**config.mk**
```make
export PLATFORM = ihp-sg13g2
export DESIGN_NAME = branch_resolver
export DESIGN_NICKNAME = d
export VERILOG_FILES = /design/src/rtl/branch_pkg.sv /design/src/rtl/branch_resolver_pred_queue.sv /design/src/rtl/branch_resolver.sv
export SDC_FILE = /design/constraint.sdc
export NUM_CORES = 1
export LEC_CHECK = 0
export BUFFER_PORTS_ARGS = -buffer_cell sg13g2_buf_2
export CORE_MARGIN = 18
export CORE_UTILIZATION = 52
export CTS_CLUSTER_SIZE = 5
export DETAILED_ROUTE_END_ITERATION = 6
export GPL_ROUTABILITY_DRIVEN = 0
export PLACE_DENSITY_LB_ADDON = 0.2
export SLEW_MARGIN = 30
export SYNTH_ARGS = -nofsm -noshare
export SYNTH_HDL_FRONTEND = slang
export SYNTH_HIERARCHICAL = 1
export SYNTH_SLANG_ARGS = --single-unit
```
**constraint.sdc**
```tcl
create_clock -name clk -period 2.83 [get_ports clk]
set_input_delay 0.283 -clock clk [delete_from_list [all_inputs] [get_ports clk]]
set_output_delay 0.283 -clock clk [all_outputs]
set_load 0.005 [all_outputs]
```
**src/rtl/branch_pkg.sv**
```systemverilog
// Shared types and helpers for the execute-side branch resolver.
// Record width is fixed by PKG_XLEN; the resolver's XLEN parameter must match it.
package branch_pkg;

    localparam int         PKG_XLEN = 32;
    localparam logic [1:0] CTR_WNT  = 2'b01;

    typedef enum logic [1:0] {
        IDLE,
        TRACK,
        FLUSH
    } res_state_t;

    typedef struct packed {
        logic [PKG_XLEN-1:0] pc;
        logic                taken;
        logic [PKG_XLEN-1:0] target;
        logic [1:0]          ctr;
    } pred_rec_t;

    // 2-bit saturating counter step toward the actual outcome
    function automatic logic [1:0] sat_update(input logic [1:0] ctr, input logic taken);
        if (taken) begin
            return (ctr == 2'b11) ? 2'b11 : ctr + 2'b01;
        end
        return (ctr == 2'b00) ? 2'b00 : ctr - 2'b01;
    endfunction

endpackage

```
**src/rtl/branch_resolver_pred_queue.sv**
```systemverilog
// In-flight prediction FIFO: wrap-around pointers plus an occupancy count.
// Clear has priority over push/pop; pushes while full and pops while empty are ignored.
module pred_queue
    import branch_pkg::*;
#(
    parameter int DEPTH = 4
) (
    input  logic                   clk,
    input  logic                   rst,
    input  logic                   i_push,
    input  logic                   i_pop,
    input  logic                   i_clear,
    input  pred_rec_t              i_rec,
    output pred_rec_t              o_head,
    output logic                   o_full,
    output logic                   o_empty,
    output logic [$clog2(DEPTH):0] o_count
);

    localparam int AW = $clog2(DEPTH);

    pred_rec_t       r_mem [DEPTH];
    logic [AW-1:0]   r_wr_ptr;
    logic [AW-1:0]   r_rd_ptr;
    logic [AW:0]     r_count;
    logic            w_do_push;
    logic            w_do_pop;

    assign o_full    = (r_count == (AW+1)'(DEPTH));
    assign o_empty   = (r_count == '0);
    assign o_count   = r_count;
    assign o_head    = r_mem[r_rd_ptr];
    assign w_do_push = i_push & ~o_full & ~i_clear;
    assign w_do_pop  = i_pop & ~o_empty & ~i_clear;

    always_ff @(posedge clk or negedge rst) begin
        if (!rst) begin
            r_wr_ptr <= '0;
            r_rd_ptr <= '0;
            r_count  <= '0;
        end else if (i_clear) begin
            r_wr_ptr <= '0;
            r_rd_ptr <= '0;
            r_count  <= '0;
        end else begin
            if (w_do_push) r_wr_ptr <= r_wr_ptr + AW'(1);
            if (w_do_pop)  r_rd_ptr <= r_rd_ptr + AW'(1);
            if (w_do_push && !w_do_pop)      r_count <= r_count + (AW+1)'(1);
            else if (!w_do_push && w_do_pop) r_count <= r_count - (AW+1)'(1);
        end
    end

    always_ff @(posedge clk) begin
        if (w_do_push) r_mem[r_wr_ptr] <= i_rec;
    end

endmodule

```
**src/rtl/branch_resolver.sv**
```systemverilog
// Resolves fetch predictions against execute outcomes: flush/redirect and BHT/BTB update.
// Define BRANCH_RESOLVER_PERF_EN to add br_count/mis_count performance counters.
module branch_resolver
    import branch_pkg::*;
#(
    parameter int QDEPTH       = 4,
    parameter int FLUSH_CYCLES = 2,
    parameter int XLEN         = PKG_XLEN
) (
    input  logic            clk,
    input  logic            rst,
    input  logic            pf_valid,
    input  logic [XLEN-1:0] pf_pc,
    input  logic            pf_taken,
    input  logic [XLEN-1:0] pf_target,
    input  logic [1:0]      pf_ctr,
    input  logic            ex_valid,
    input  logic [XLEN-1:0] ex_pc,
    input  logic            ex_taken,
    input  logic [XLEN-1:0] ex_target,
    output logic            flush,
    output logic [XLEN-1:0] redirect_pc,
    output logic            upd_write,
    output logic [XLEN-1:0] upd_pc,
    output logic [1:0]      upd_ctr,
    output logic [XLEN-1:0] upd_target,
    output logic            q_full
`ifdef BRANCH_RESOLVER_PERF_EN
   ,output logic [31:0]     br_count,
    output logic [31:0]     mis_count
`endif
);

    localparam int FCW = (FLUSH_CYCLES > 1) ? $clog2(FLUSH_CYCLES) : 1;

    res_state_t               r_state, w_state_next;
    logic [FCW-1:0]           r_flush_cnt;
    logic [XLEN-1:0]          r_redirect_pc;
    logic                     r_upd_write;
    logic [XLEN-1:0]          r_upd_pc, r_upd_target;
    logic [1:0]               r_upd_ctr;
    pred_rec_t                w_rec, w_head;
    logic                     w_full, w_empty, w_active, w_push_acc, w_ex_acc, w_pop;
    logic                     w_hit, w_pred_taken, w_mispredict;
    logic [1:0]               w_pred_ctr;
    logic [$clog2(QDEPTH):0]  w_count;

    assign w_rec        = '{pc: pf_pc, taken: pf_taken, target: pf_target, ctr: pf_ctr};
    assign w_active     = (r_state != FLUSH);
    assign w_push_acc   = pf_valid & w_active & ~w_full;
    assign w_ex_acc     = ex_valid & w_active;
    assign w_pop        = w_ex_acc & ~w_empty;
    // A miss (empty queue or pc mismatch) is scored as a weakly-not-taken prediction
    assign w_hit        = ~w_empty & (w_head.pc == ex_pc);
    assign w_pred_taken = w_hit & w_head.taken;
    assign w_pred_ctr   = w_hit ? w_head.ctr : CTR_WNT;
    assign w_mispredict = w_ex_acc & ((w_pred_taken != ex_taken) |
                          (w_pred_taken & ex_taken & (w_head.target != ex_target)));

    pred_queue #(.DEPTH(QDEPTH)) u_queue (
        .clk     (clk),
        .rst     (rst),
        .i_push  (w_push_acc),
        .i_pop   (w_pop),
        .i_clear (w_mispredict),
        .i_rec   (w_rec),
        .o_head  (w_head),
        .o_full  (w_full),
        .o_empty (w_empty),
        .o_count (w_count)
    );

    always_ff @(posedge clk or negedge rst) begin
        if (!rst) r_state <= IDLE;
        else      r_state <= w_state_next;
    end

    always_comb begin
        w_state_next = r_state;
        case (r_state)
            IDLE: begin
                if (w_mispredict)    w_state_next = FLUSH;
                else if (w_push_acc) w_state_next = TRACK;
            end
            TRACK: begin
                if (w_mispredict) w_state_next = FLUSH;
                else if (w_pop && !w_push_acc && w_count == 1) w_state_next = IDLE;
            end
            FLUSH: begin
                if (r_flush_cnt == '0) w_state_next = IDLE;
            end
            default: w_state_next = IDLE;
        endcase
    end

    always_comb begin
        flush       = (r_state == FLUSH);
        redirect_pc = flush ? r_redirect_pc : '0;
    end

    always_ff @(posedge clk or negedge rst) begin
        if (!rst) begin
            r_flush_cnt   <= '0;
            r_redirect_pc <= '0;
            r_upd_write   <= 1'b0;
            r_upd_pc      <= '0;
            r_upd_ctr     <= '0;
            r_upd_target  <= '0;
        end else begin
            if (w_mispredict) begin
                r_flush_cnt   <= FCW'(FLUSH_CYCLES - 1);
                r_redirect_pc <= ex_taken ? ex_target : ex_pc + XLEN'(4);
            end else if (r_state == FLUSH && r_flush_cnt != '0) begin
                r_flush_cnt   <= r_flush_cnt - FCW'(1);
            end
            r_upd_write <= w_ex_acc;
            if (w_ex_acc) begin
                r_upd_pc     <= ex_pc;
                r_upd_ctr    <= sat_update(w_pred_ctr, ex_taken);
                r_upd_target <= ex_target;
            end
        end
    end

    assign upd_write  = r_upd_write;
    assign upd_pc     = r_upd_pc;
    assign upd_ctr    = r_upd_ctr;
    assign upd_target = r_upd_target;
    assign q_full     = w_full;

`ifdef BRANCH_RESOLVER_PERF_EN
    logic [31:0] r_br_count, r_mis_count;

    always_ff @(posedge clk or negedge rst) begin
        if (!rst) begin
            r_br_count  <= '0;
            r_mis_count <= '0;
        end else begin
            if (w_ex_acc)     r_br_count  <= r_br_count + 32'd1;
            if (w_mispredict) r_mis_count <= r_mis_count + 32'd1;
        end
    end

    assign br_count  = r_br_count;
    assign mis_count = r_mis_count;
`endif

endmodule

```
======== After elaboration in Yosys (flattened, before gate mapping) ========
Memory sizes are Yosys's and may differ from the RTL's.
Cells that the tools add are included.
W data, S select, Z words.
word-level totals
  logic and storage cells ................. 90
  RAM bits ................................ 268
  register bits after elaboration ......... 109
  output and inout port bits .............. 101
  memories ................................ 1
memory list
  name           depth  bits a word  rd ports  clocked after memory_dff  wr ports  line                              RTL
  u_queue.r_mem  4      67           1         0                         1         branch_resolver_pred_queue.sv:22  pred_rec_t r_mem [DEPTH];
operators by class
  bitwise logic cells ..................... 17
  equal/unequal tests ..................... 12
  $add $sub $neg .......................... 8
  reduce and logical (&&, ||, !) cells .... 16
  multiplexer cells ....................... 26
operators by type and width
  cell                     number
  $mux W32                 2
  $add A32 B3 Y32 const B  1
  $eq A32 B32 Y1           1
  $ne A32 B32 Y1           1
  $mux W2                  14
  $and A1 B1 Y1            13
  $mux W3                  3
  $add A2 B1 Y2 const B    3
  $mux W1                  6
  $pmux W2 S3              1
  $reduce_bool A2 Y1       3
  $logic_and A1 B1 Y1      5
  $eq A2 B2 Y1 const B     2
  $logic_not A2 Y1         2
  $ne A2 B2 Y1 const B     2
  $add A3 B1 Y3 const B    1
  $eq A3 B1 Y1 const B     1
  $eq A3 B3 Y1 const B     1
  $logic_not A1 Y1         3
  $logic_not A3 Y1         1
  $ne A3 B1 Y1 const B     1
  $ne A3 B2 Y1 const B     1
  $not A1 Y1               3
  $reduce_and A3 Y1        1
  7 further kinds          7

======== Longest topological paths before layout ========
Gate-level depths: netlist of the first run.
  depth after elaboration ................. 15
  depth in mapped cells ................... 19
  depth with buffers taken out ............ 10

======== Cells and area by module ========
The synthesis of the first run kept the hierarchy.
modules (own cells, without submodules)
  module           sequential area each (um2)  times used  area an instance (um2)  cells an instance
  pred_queue       13,471.9                    1           22,645.5                715
  branch_resolver  4,996.9                     1           10,579.8                548

======== Worst setup path after synthesis of the first run ========
OpenSTA, ideal clock, no wires.
  kind .................................... reg-to-reg
  start ................................... register u_queue.r_rd_ptr[0]
  end ..................................... memory u_queue/r_mem[0][10] (netlist bit)
  period minus slack after synthesis ...... 2.643 ns
  arrival time ............................ 2.522 ns
  data required time ...................... 2.708 ns
  setup slack ............................. 0.187 ns
  stages on the path, launching flop included .. 20
  path buffers ............................ 9
  path through ............................ dfrbpq_1 -> buf_2 -> buf_4 -> buf_4 -> mux4_1 -> xor2_1 -> nor4_1 -> nand3_1 -> or2_1 -> a221oi_1 -> buf_8 -> buf_8 -> inv_1 -> buf_8 -> or2_1 -> nor4_2 -> buf_8 -> buf_16 -> buf_16 -> mux2_1
RTL lines
  what                    line                              RTL
  start, declared         branch_resolver_pred_queue.sv:24  logic [AW-1:0] r_rd_ptr;
  start signal, assigned  branch_resolver_pred_queue.sv:47  if (w_do_pop) r_rd_ptr <= r_rd_ptr + AW'(1);
  end, declared           branch_resolver_pred_queue.sv:22

==> results of run 1 <==
-- cell usage after synthesis (all sizes together) (3+ instances only) --
cell type	n	area [um2]
dfrbpq	377	18470
mux2	361	6550
buf	96	1773
mux4	67	2553
nand2	52	381.0
xnor2	49	711.2
o21ai	44	399.2
xor2	43	624.2
and2	36	326.6
inv	20	116.1
nand4	18	196.0
nor2	18	134.3
nor4	18	283.0
nor3	16	203.2
nand3	10	90.72
nand2b	8	72.58
a21oi	6	59.88
a221oi	6	87.09
or2	5	45.36
nor2b	4	36.29
a21o	3	38.10
-- power by group through the flow --
stage | registers [W] | logic [W] | clock network [W]
4_1_cts | 0.0117 | 0.00549 | 0.00693
3_5_place_dp | 0.0117 | 0.00541 | 0
3_3_place_gp | 0.0117 | 0.00532 | 0
2_1_floorplan | 0.0113 | 0.00412 | 0
6_report | 0.0117 | 0.00563 | 0.00691
5_1_grt | 0.0119 | 0.00604 | 0.00716
-- worst max path at each step --
stage,start,end
after floorplan,u_queue/r_rd_ptr[0],u_queue/r_mem[0][10]
after global placement,u_queue/r_rd_ptr[1],r_redirect_pc[13]
after detailed placement,u_queue/r_rd_ptr[0],r_redirect_pc[13]
after CTS,u_queue/r_rd_ptr[0],u_queue/r_mem[3][22]
after global routing,u_queue/r_rd_ptr[0],u_queue/r_mem[3][9]
final,u_queue/r_rd_ptr[0],r_redirect_pc[7]
-- stage by stage --
stage / hold slack [ns] / power (W) / cells / TNS (ns) / worst slack, ns
after floorplan: 0.2625 / 0.01547 / 1530 / 0 / 0.1865
after global placement: 0.2720 / 0.01699 / 1814 / -0.1718 / -0.01780
after detailed placement: 0.2846 / 0.01713 / 1815 / -68.32 / -0.3193
after CTS: 0.04723 / 0.02411 / 1926 / 0 / 0.0005982
after global routing: 0.05549 / 0.02507 / 1932 / -2.112 / -0.04182
final: 0.09884 / 0.02423 / 1932 / 0 / 0.1103
-- state kept, by name (all words and copies together) (netlist names) --
name and cells:
r_redirect_pc 32, upd_pc 32, u_queue/r_mem 268, r_state 2, upd_target 32, upd_ctr 2, u_queue/r_wr_ptr 2, r_flush_cnt 1
u_queue/r_rd_ptr 2, upd_write 1, u_queue/o_count 3
-- layout by cell type (no fill, tap or decap), types with 2 or more instances in the layout --
cell type	Yosys	final
dfrbpq_1	377	376
mux2_1	361	361
tiehi	1	268
buf_2	20	255
buf_16	15	97
buf_1	24	90
mux4_1	67	67
nand2_1	51	50
xnor2_1	49	49
o21ai_1	44	44
xor2_1	43	43
and2_1	36	36
buf_8	22	30
buf_4	15	26
inv_1	18	18
nand4_1	18	18
nor2_1	17	17
nor4_2	8	13
nand3_1	10	10
nor3_2	8	9
nand2b_1	8	8
nor3_1	8	7
a221oi_1	6	6
nor4_1	10	5
or2_1	5	5
a21oi_1	5	5
nor2b_1	4	4
a21o_1	3	3
nand2_2	1	2
and4_1	2	2
-- cell families (layout without fill, tap and decap cells) --
logic type	Yosys count	in the layout
flops	377	377
simple gates	190	190
mux	428	428
xor+xnor	92	92
compound gates	59	59
other cells	1	268
buf+inv	116	518
-- layout make-up --
| cell class | count | share of cell area, % |
|---|---|---|
| flip-flops and latches | 377 | 44.07 |
| repair buffers | 400 | 9.663 |
| multi-input cells | 769 | 30.84 |
| tie cells | 268 | 4.641 |
| clock buffers | 98 | 10.50 |
| inverters | 20 | 0.2771 |
-- layer usage --
layer	vias up	global-route usage (%)
Metal4	2	0.3328
Metal3	171	18.13
Metal2	5419	25.39
Metal1	5996	-
Metal5	-	0
-- what timing repair did --
| action | 4_1_cts | 5_1_grt |
|---|---|---|
| setup buffers | 13 | 6 |
| gates resized for setup | 9 | 56 |
| hold endpoints to repair | 0 | 0 |
| pin swaps | 0 | 10 |
| setup endpoints to repair | 290 | 273 |
| gates cloned | 0 | 0 |
==> results.md, run 1 <==
* Mapped Area at 0.03323 mm2
* CTS sink count at 377
* Cts bufs inserted at 93
* Share of layout cells above drive strength 1 at between 20% and 30%
* Pin count of the biggest net entering global routing at 17
* Layout net count at between 2,000 and 2,500
* Clock edge transition at the registers on the reported setup and hold paths at roughly 0.02 ns
* Initial antenna violation count at 0
* XOR/XNOR Fraction of Synth Area at under 10%
* CP Buf/Inv Count at 8
* HP Class: primary input to flop
* Simple-gate portion of the synthesized area at 5.532%
* CP peak stage delay at 0.32 ns
* Fmax at 0.3677 GHz
* Crit path max fanout at 8
* Clock latency on the worst-skew pair at around 0.40 ns
* Slew @ Worst Pin at around 0.4 ns
* Post-DR vias/cell at between 5 and 6
* Pwr/cell area at just under 600 mW/mm2
* Final cell utilization of the core at between 60% and 70%
* Multi-input logic area at around 0.013 mm2
* Total track usage at around 11%
* Tmin final at between 2 and 3 ns
* FP Rows at 66
* Synth cell types at 37
* Clk buf depth at 3
* R2r worst-path depth at 15
* Final slew viol count at 0
* Root Driver: buf_8
* Min-Delay Path Depth at 2
* Combinational family with the most area after synthesis: multiplexers
* Post-Layout Inst Area at roughly 0.042 mm2
* R2r startpoint: u_queue/r_rd_ptr[0]
* Mean post-synth cell area at approximately 26 um2
* Ys flop type: dfrbpq_1
* Core box area at between 0.06 and 0.07 mm2
* Status: finished with violations
* HP Start: pf_pc[10]
* DRT iter0 DRCs at 627
* Fill cell count at ~2,700
* Seq/Total Area, Yosys at around 56%
* Post-DP HPWL at between 50,000 and 60,000 um
* Metal3 WL at about 32,000 um
* Logic depth of the worst path, buffers included at 15
* Synth warnings at 4
* Worst Setup End Kind: flop
* Reg2reg end: r_redirect_pc[7]
* DRT Wirelength at about 70,000 um
* Grt ovf at 0
* Worst slew margin at about 84%
* Compound-Gate Fraction of Synth Area at 1.758%
* Via count at between 10,000 and 15,000
* Routed wl Metal4 at between 1000 and 1500 um
* Worst ir drop on vdd at approximately 25 mV
* WL per Instance at 36.20 um
* Clock power frac at 28.5%
* Max Cap Violations at 0
* Startpoint Class: flop
* DRC Markers at 0
* Critical Path Most Common Cell: buf_2
* Initial Utilization at around 53%
* P_leak at about 1700 nW
* Hold Buf Count CTS at 0
* Synth Instances at around 1,300
* Worst EP required at between 3 and 4 ns
* Boundary Pins at ~240
* ANT cells at 0
* Setup CP Type: flop to flop
* Die H at approximately 290 um
* Die X-Extent at between 200 and 300 um
* Hold path endpoint: u_queue/r_mem[3][45]
* Mux share of post-synthesis cell area at approximately 27%
* Crit share post-route at 96.10%
* CP max stage cell: mux4_1
* First-pass GRT wire length at between 100,000 and 150,000 um
* Area after DPL at between 0.03 and 0.04 mm2
* Tapcell count at 0
* Worst path top cell family by delay: buffers and inverters
* Flop pwr share at approximately half
* Internal at approximately 0.019 W
* Seq. cell area at between 0.015 and 0.02 mm2
* Max-fanout violation count at 1
* Hold Violations, Final at 0
* P_sw at around 0.0050 W
* Worst clock skew at between 0.009 and 0.01 ns
* CP arrival at roughly 3.0 ns
* Failing checks: max-fanout violations
* Antenna-violating nets left at 0
* Syn-to-layout area delta at 26.14%
* Pre-Repair DR Iteration Count at 5
* I/O Buffers at 236
* WL Metal2 at roughly 36,000 um
* Synthesis-stage register bit count at 377
* Setup violations, final at 0
* CTS tree: built
* Top sig layer: Metal5
* DIE AREA at between 0.08 and 0.09 mm2
* H-tree depth at 4
* Comb pwr share at between 20% and 30%
* Crit-path cells: buf_8 > buf_4 > mux4_1 > xnor2_1 > nand4_1 > nor3_1 > nand4_1 > buf_2 > a221oi_1 > buf_1 > buf_1 > buf_2 > buf_2 > buf_2 > mux2_1
* Worst R2R Setup Slack at 0.11 ns
* Sw frac at 20.82%
* Number of global-route vias before repair at about 13,000
(Power assumes the default switching activity.)
==> inputs of run 2 (changes only) <==
Settings changed: BUFFER_PORTS_ARGS -buffer_cell sg13g2_buf_2 to default, CORE_UTILIZATION 52 to 56, DONT_BUFFER_PORTS from default to 1, GPL_ROUTABILITY_DRIVEN 0 to default.
==> run 2 against run 1 <==
The flow finishes with violations (negative hold slack, max-fanout violations). Hold slack worse by 0.11 ns. Combinational power is 8.9% lower. Final area is 0.40% higher. Clock skew is 0.0014 ns lower. Wire length is 1.2% higher. Fmax is 2.2% lower. Critical path type unchanged. Highest routed layer unchanged.
==> results.md, run 2 (synthesis results as in run 1) <==
* R2r startpoint: u_queue/r_rd_ptr[0]
* Pwr/cell area at 566.2 mW/mm2
* HP Class: primary input to async pin
* CP arrival at approximately 3 ns
* Crit path max fanout at 8
* Share of layout cells above drive strength 1 at between 10% and 20%
* Worst EP required at roughly 3.1 ns
* P_sw at around 0.0049 W
* Hold slack at -0.008284 ns
* Worst ir drop on vdd at 5.529 mV
* Flop pwr share at between 40% and 50%
* CP peak stage delay at about 0.3 ns
* Worst clock skew at 0.008103 ns
* Most common cell after layout, fill and taps aside: dfrbpq_1
* I/O Buffers at 0
* Final cell utilization of the core at a little under three quarters
* P_leak at roughly 1500 nW
* Worst slew margin at 85.44%
* Initial antenna violation count at 1
* DRC Markers at 0
* CP max stage cell: mux4_1
* Tapcell count at 0
* Max-fanout violation count at 1
* Setup violations, final at 0
* Worst R2R Setup Slack at about 0.049 ns
* Layout net count at ~1,900
* H-tree depth at 4
* Root Driver: buf_8
* Fmax at around 0.36 GHz
* Pre-Repair DR Iteration Count at 4
* WL per Instance at 38.90 um
* Number of global-route vias before repair at 12,080
* Grt ovf at 0
* Core box area at roughly 0.059 mm2
* Die H at between 200 and 300 um
* Reg2reg end: u_queue/r_mem[0][48]
* Max Cap Violations at 0
* Cts bufs inserted at 93
* First-pass GRT wire length at between 100,000 and 150,000 um
* Failing checks: negative hold slack, max-fanout violations
* Startpoint Class: flop
* Post-DR vias/cell at about 6.3
* Crit share post-route at a little over nine tenths
* Largest register FFs at ~270
* RSZ-0062 raised after global routing: yes
* DIE AREA at roughly 0.078 mm2
* Highest-count cells in the layout ignoring fill and taps: 376 x dfrbpq_1, 361 x mux2_1, 268 x tiehi
* Sw frac at 20.41%
* Critical Path Most Common Cell: buf_1
* Antenna-violating nets left at 0
* Final slew viol count at 0
* Most flops, register: u_queue/r_mem
* Die X-Extent at roughly 280 um
* GPL Wtd Cong at approximately 0.49
* Setup CP Type: flop to flop
* Internal at 0.01896 W
* Syn-to-layout area delta at 26.64%
* R2r worst-path depth at 18
* Status: finished with violations
* Tmin final at between 2 and 3 ns
* FP Rows at 64
* Worst Setup End Kind: flop
* Crit-path cells: buf_8 > buf_1 > buf_8 > buf_1 > mux4_1 > xor2_1 > nor2_1 > nand4_1 > buf_1 > a21o_1 > a221oi_1 > inv_1 > or2_1 > nor4_2 > buf_2 > buf_16 > buf_16 > mux2_1
* DRT Wirelength at about 70,000 um
* Hold Violations, Final at 6
* Slew @ Worst Pin at between 0.3 and 0.4 ns
* Pin count of the biggest net entering global routing at roughly 110
* DRT iter0 DRCs at approximately 570
* CTS sink count at roughly 380
* Total track usage at roughly 11%
* Clk buf depth at 3
* Clock power frac at between 20% and 30%
* Initial Utilization at a little under three fifths
* Comb pwr share at 21.5%
* Clock edge transition at the registers on the reported setup and hold paths at around 0.020 ns
* CTS tree: built
* Clock latency on the worst-skew pair at ~0.40 ns
* Boundary Pins at 237
* Via count at around 11,000
* Post-DP HPWL at about 51,000 um
## run 2: cell types whose count changed in the layout (fill, tap and decap cells not counted), sizes merged
cell and change:
antennanp +4, dlygate4sd3 +158, buf -274
## run 2: what timing repair did
| action | CTS | global route |
|---|---|---|
| gates resized for setup | 0 | 28 |
| setup endpoints to repair | 0 | 252 |
| hold buffers | 124 | 34 |
| setup buffers | 0 | 17 |
| hold endpoints to repair | 239 | 42 |
## run 2: power groups by stage
stage	Combinational [W]	Sequential [W]	Clock (W)
4_1_cts	0.00490	0.0118	0.00693
2_1_floorplan	0.00412	0.0113	0
6_report	0.00513	0.0118	0.00693
5_1_grt	0.00548	0.0120	0.00715
3_5_place_dp	0.00473	0.0118	0
3_3_place_gp	0.00464	0.0118	0
## run 2: stage by stage
stage	area [um2]	power [W]	cells	setup slack, ns	TNS, ns
floorplan	35160	0.01547	1530	0.1865	0
global placement	34660	0.01642	1543	0.06550	0
detailed placement	34660	0.01654	1543	0.01351	0
CTS	41090	0.02361	1765	0.01155	0
global route	42050	0.02460	1816	-0.05697	-1.858
finish	42080	0.02382	1820	0.04862	0
## run 2: worst max-delay path by stage
stage / startpoint / end / slack (ns) / depth (start not counted)
floorplan: u_queue/r_rd_ptr[0] / u_queue/r_mem[0][10] / 0.19 / 19
global placement: u_queue/r_rd_ptr[0] / u_queue/r_mem[1][52] / 0.07 / 16
detailed placement: u_queue/r_rd_ptr[0] / u_queue/r_mem[0][12] / 0.01 / 15
CTS: u_queue/r_rd_ptr[0] / u_queue/r_mem[0][12] / 0.01 / 15
global route: u_queue/r_rd_ptr[0] / u_queue/r_mem[0][48] / -0.06 / 16
finish: u_queue/r_rd_ptr[0] / u_queue/r_mem[0][48] / 0.05 / 18
## run 2: critical path, delay by kind of cell (launching register included)
kind                      cells  cell delay, ns
buffers and inverters         9            1.09
and+or+nand+nor               4            0.61
muxes                         2            0.46
AOI/OAI and AO/OA             2            0.23
DFF                           1            0.18
xor gates and xnor gates      1            0.10
## run 2: cell type report
class                      count  area (um2)
sequential                   377       18470
fill                        2264       16680
multi-input combinational    769       12890
clock buffer                  98        4402
timing repair buffer         284        4228
tie                          268        1945
inverter                      20       116.1
antenna                        4       21.77
## run 2: routing by layer
layer | share of wire, % | global-route usage (%) | wire [um]
Metal2 | 53 | 27.77 | 37210
Metal3 | 46 | 18.78 | 32260
Metal4 | 1.9 | 0.2712 | 1314
Metal5 | 0.020 | 0 | 14
==> inputs of run 3 (changes only) <==
Settings changed: ABC_AREA from default to 1, CORE_ASPECT_RATIO from default to 0.9, CORE_UTILIZATION 56 to 60.
Clock period 2.83 ns to 3.41 ns, I/O delays scaled along.
==> run 3 against run 2 <==
The flow finishes with violations (max-fanout violations). Hold slack improved by 0.058 ns. Sequential share of layout area rose by 2.7 points. Core utilization rose by 1.5 points. Total power fell by 19%. Wire length rose by 11%. Sequential power fell by 20%. Fmax fell by 13%. Critical endpoint is now u_queue/r_mem[0][0].
==> results.md, run 3 <==
* Synth top area share at about 56%
* Synth Instances at approximately 2,100
* DRT iter0 DRCs at between 1,000 and 1,500
* Clock edge transition at the registers on the reported setup and hold paths at about 0.020 ns
* Crit path max fanout at 8
* Crit share post-route at between 90% and 100%
* Root Driver: buf_8
* Max-fanout violation count at 1
* Core box area at 0.05420 mm2
* Worst ir drop on vdd at ~12 mV
* Synth warnings at 4
* PnR Total Power at 0.01922 W
* Tapcell count at 0
* Cts bufs inserted at slightly above 90
* ANT cells at 0
* Final slew viol count at 0
* Failing checks: max-fanout violations
* Post-DR vias/cell at roughly 6.4
* Worst Setup End Kind: flop
* CTS sink count at roughly 380
* Fill cell count at between 2,000 and 2,500
* Highest-count cells in the layout ignoring fill and taps: 525 x nand2_1, 377 x dfrbpq_1, 374 x o21ai_1
* Pin count of the biggest net entering global routing at 110
* Die H at 259.1 um
* CTS tree: built
* WL per Instance at 31.07 um
* Layout net count at between 2,000 and 3,000
* Fmax at roughly 0.31 GHz
* Hold Buf Count CTS at 0
* Mean post-synth cell area at about 16 um2
* Mapped Area at 0.03317 mm2
* Pre-Repair DR Iteration Count at 5
* CP arrival at 3.47 ns
* Top-count cell post-synth: nand2_1
* Antenna-violating nets left at 0
* Via count at about 16,000
* Fin Setup TNS at 0 ns
* Setup violations, final at 0
* Leading post-synthesis cells by cell area: dfrbpq_1 56%, nand2_1 11%, o21ai_1 10%, a21oi_1 4.5%, inv_1 3.2%
* Seq/Total Area, Yosys at between 50% and 60%
* Synth cell types at 31
* FP Rows at 58
* Clk buf depth at 3
* Most common cell after layout, fill and taps aside: nand2_1
* Grt ovf at 0
* First-pass GRT wire length at 116,300 um
* Worst EP required at between 3 and 4 ns
* P_leak at 1200 nW
* Status: finished with violations
* Placed Cells at approximately 2,400
* Clock latency on the worst-skew pair at approximately 0.40 ns
* GPL Wtd Cong at roughly 0.57
* Startpoint Class: flop
* Share of layout cells above drive strength 1 at between 6 and 7%
* Initial Utilization at between 60 and 70%
* Most flops, register: u_queue/r_mem
* DRC Markers at 0
* Layout Cells excl Fill at between 2,000 and 3,000
* I/O Buffers at 0
* Tmin final at ~3.2 ns
* DIE AREA at about 0.074 mm2
* Hold slack at 0.04993 ns
* Synthesis-stage register bit count at between 300 and 400
* Top post-synthesis cells by count: 525 x nand2_1, 377 x dfrbpq_1, 374 x o21ai_1
* Boundary Pins at ~240
* Setup CP Type: flop to flop
* Routed wl Metal4 at between 5000 and 6000 um
* Post-DP HPWL at 60,680 um
* Pwr/cell area at a little under 500 mW/mm2
* WL Metal2 at ~37,000 um
* Post-synth top area cell: dfrbpq_1
* Worst slew margin at 87.72%
* DRT Wirelength at 78,600 um
* Post-Layout Inst Area at approximately 0.040 mm2
* Max Cap Violations at 0
* Syn-to-layout area delta at 19.36%
* Die X-Extent at around 280 um
* Hold Violations, Final at 0
* H-tree depth at 4
* Metal3 WL at 36,620 um
* Largest register FFs at roughly 270
* Number of global-route vias before repair at between 15,000 and 20,000
* Area after DPL at around 0.035 mm2
* HP Class: primary input to async pin
* Total track usage at between 10% and 20%
* Initial antenna violation count at 0
* Slew @ Worst Pin at about 0.3 ns
* Worst clock skew at around 0.01 ns
* Ys flop type: dfrbpq_1
-- run 3: metal layers --
metal | vias to the layer above | global-route usage [%] | share of wire (%)
Metal1 | 7865 | - | -
Metal2 | 7476 | 32.38 | 47
Metal3 | 750 | 22.79 | 47
Metal4 | 14 | 0.9686 | 6.5
Metal5 | - | 0 | 0.17
-- run 3: stage by stage --
step | setup slack, ns | utilization (%)
floorplan | 0.7062 | -
global placement | 0.1425 | 64.80
detailed placement | 0.03456 | 64.80
CTS | 0.0009617 | 72.96
global route | -0.01815 | 73.06
finish | 0.1967 | 73.06
-- run 3: path summary, 6_finish.rpt --
| path | from | end | slack (ns) | cells after the start |
|---|---|---|---|---|
| max in group asynchronous | rst | upd_target[21] | 3.28 | 0 |
| min in group clk | ex_target[14] | upd_target[14] | 0.07 | 1 |
| hold / removal | rst | r_redirect_pc[17] | 0.05 | 0 |
| setup / recovery | u_queue/r_rd_ptr[1] | u_queue/r_mem[0][0] | 0.20 | 18 |
| setup reg to reg | u_queue/r_rd_ptr[1] | u_queue/r_mem[0][0] | 0.20 | 18 |
| hold reg to reg | u_queue/r_mem[0][13] | u_queue/r_mem[0][13] | 0.29 | 2 |
-- run 3: power breakdown --
| group | total [W] | internal (W) | switching [W] |
|---|---|---|---|
| clock | 0.00575 | 0.00412 | 0.00163 |
| sequential | 0.00943 | 0.00866 | 0.000775 |
| combinational | 0.00404 | 0.00140 | 0.00263 |
| total | 0.0192 | 0.0142 | 0.00504 |
-- run 3: worst max-delay path, stage by stage, from the launching register on --
cell	delay, ns
dfrbpq_1	0.22
buf_1	0.19
buf_2	0.19
buf_1	0.22
buf_2	0.19
a21oi_1	0.06
a22oi_1	0.26
xnor2_1	0.16
nand4_1	0.14
nor4_1	0.15
nand4_1	0.18
nor2_1	0.11
nor2_2	0.09
nor2_1	0.14
nand3_1	0.17
buf_2	0.16
buf_2	0.13
buf_1	0.17
o21ai_1	0.13
-- run 3: cell type report --
type	count	area, um2	area share, %
tie cells	268	1945	4.912
flip-flops and latches	377	18470	46.64
repair buffers	212	1675	4.229
inverters	197	1081	2.731
clock buffers	98	4402	11.12
multi-input cells	1378	12030	30.37
-- run 3: kinds of logic after synthesis --
kind of cell	after synthesis	synth area share [%]
compound gates	636	17.95
xor+xnor	29	1.269
buf+inv	334	8.068
flops	377	55.68
mux	13	0.7166
other cells	1	0.02188
simple gates	700	16.29
-- run 3: what timing repair did --
action	4_1_cts	5_1_grt
pin swaps	2	3
setup buffers	1	1
endpoints found under the setup margin	24	271
cloned	0	0
gates resized for setup	0	16
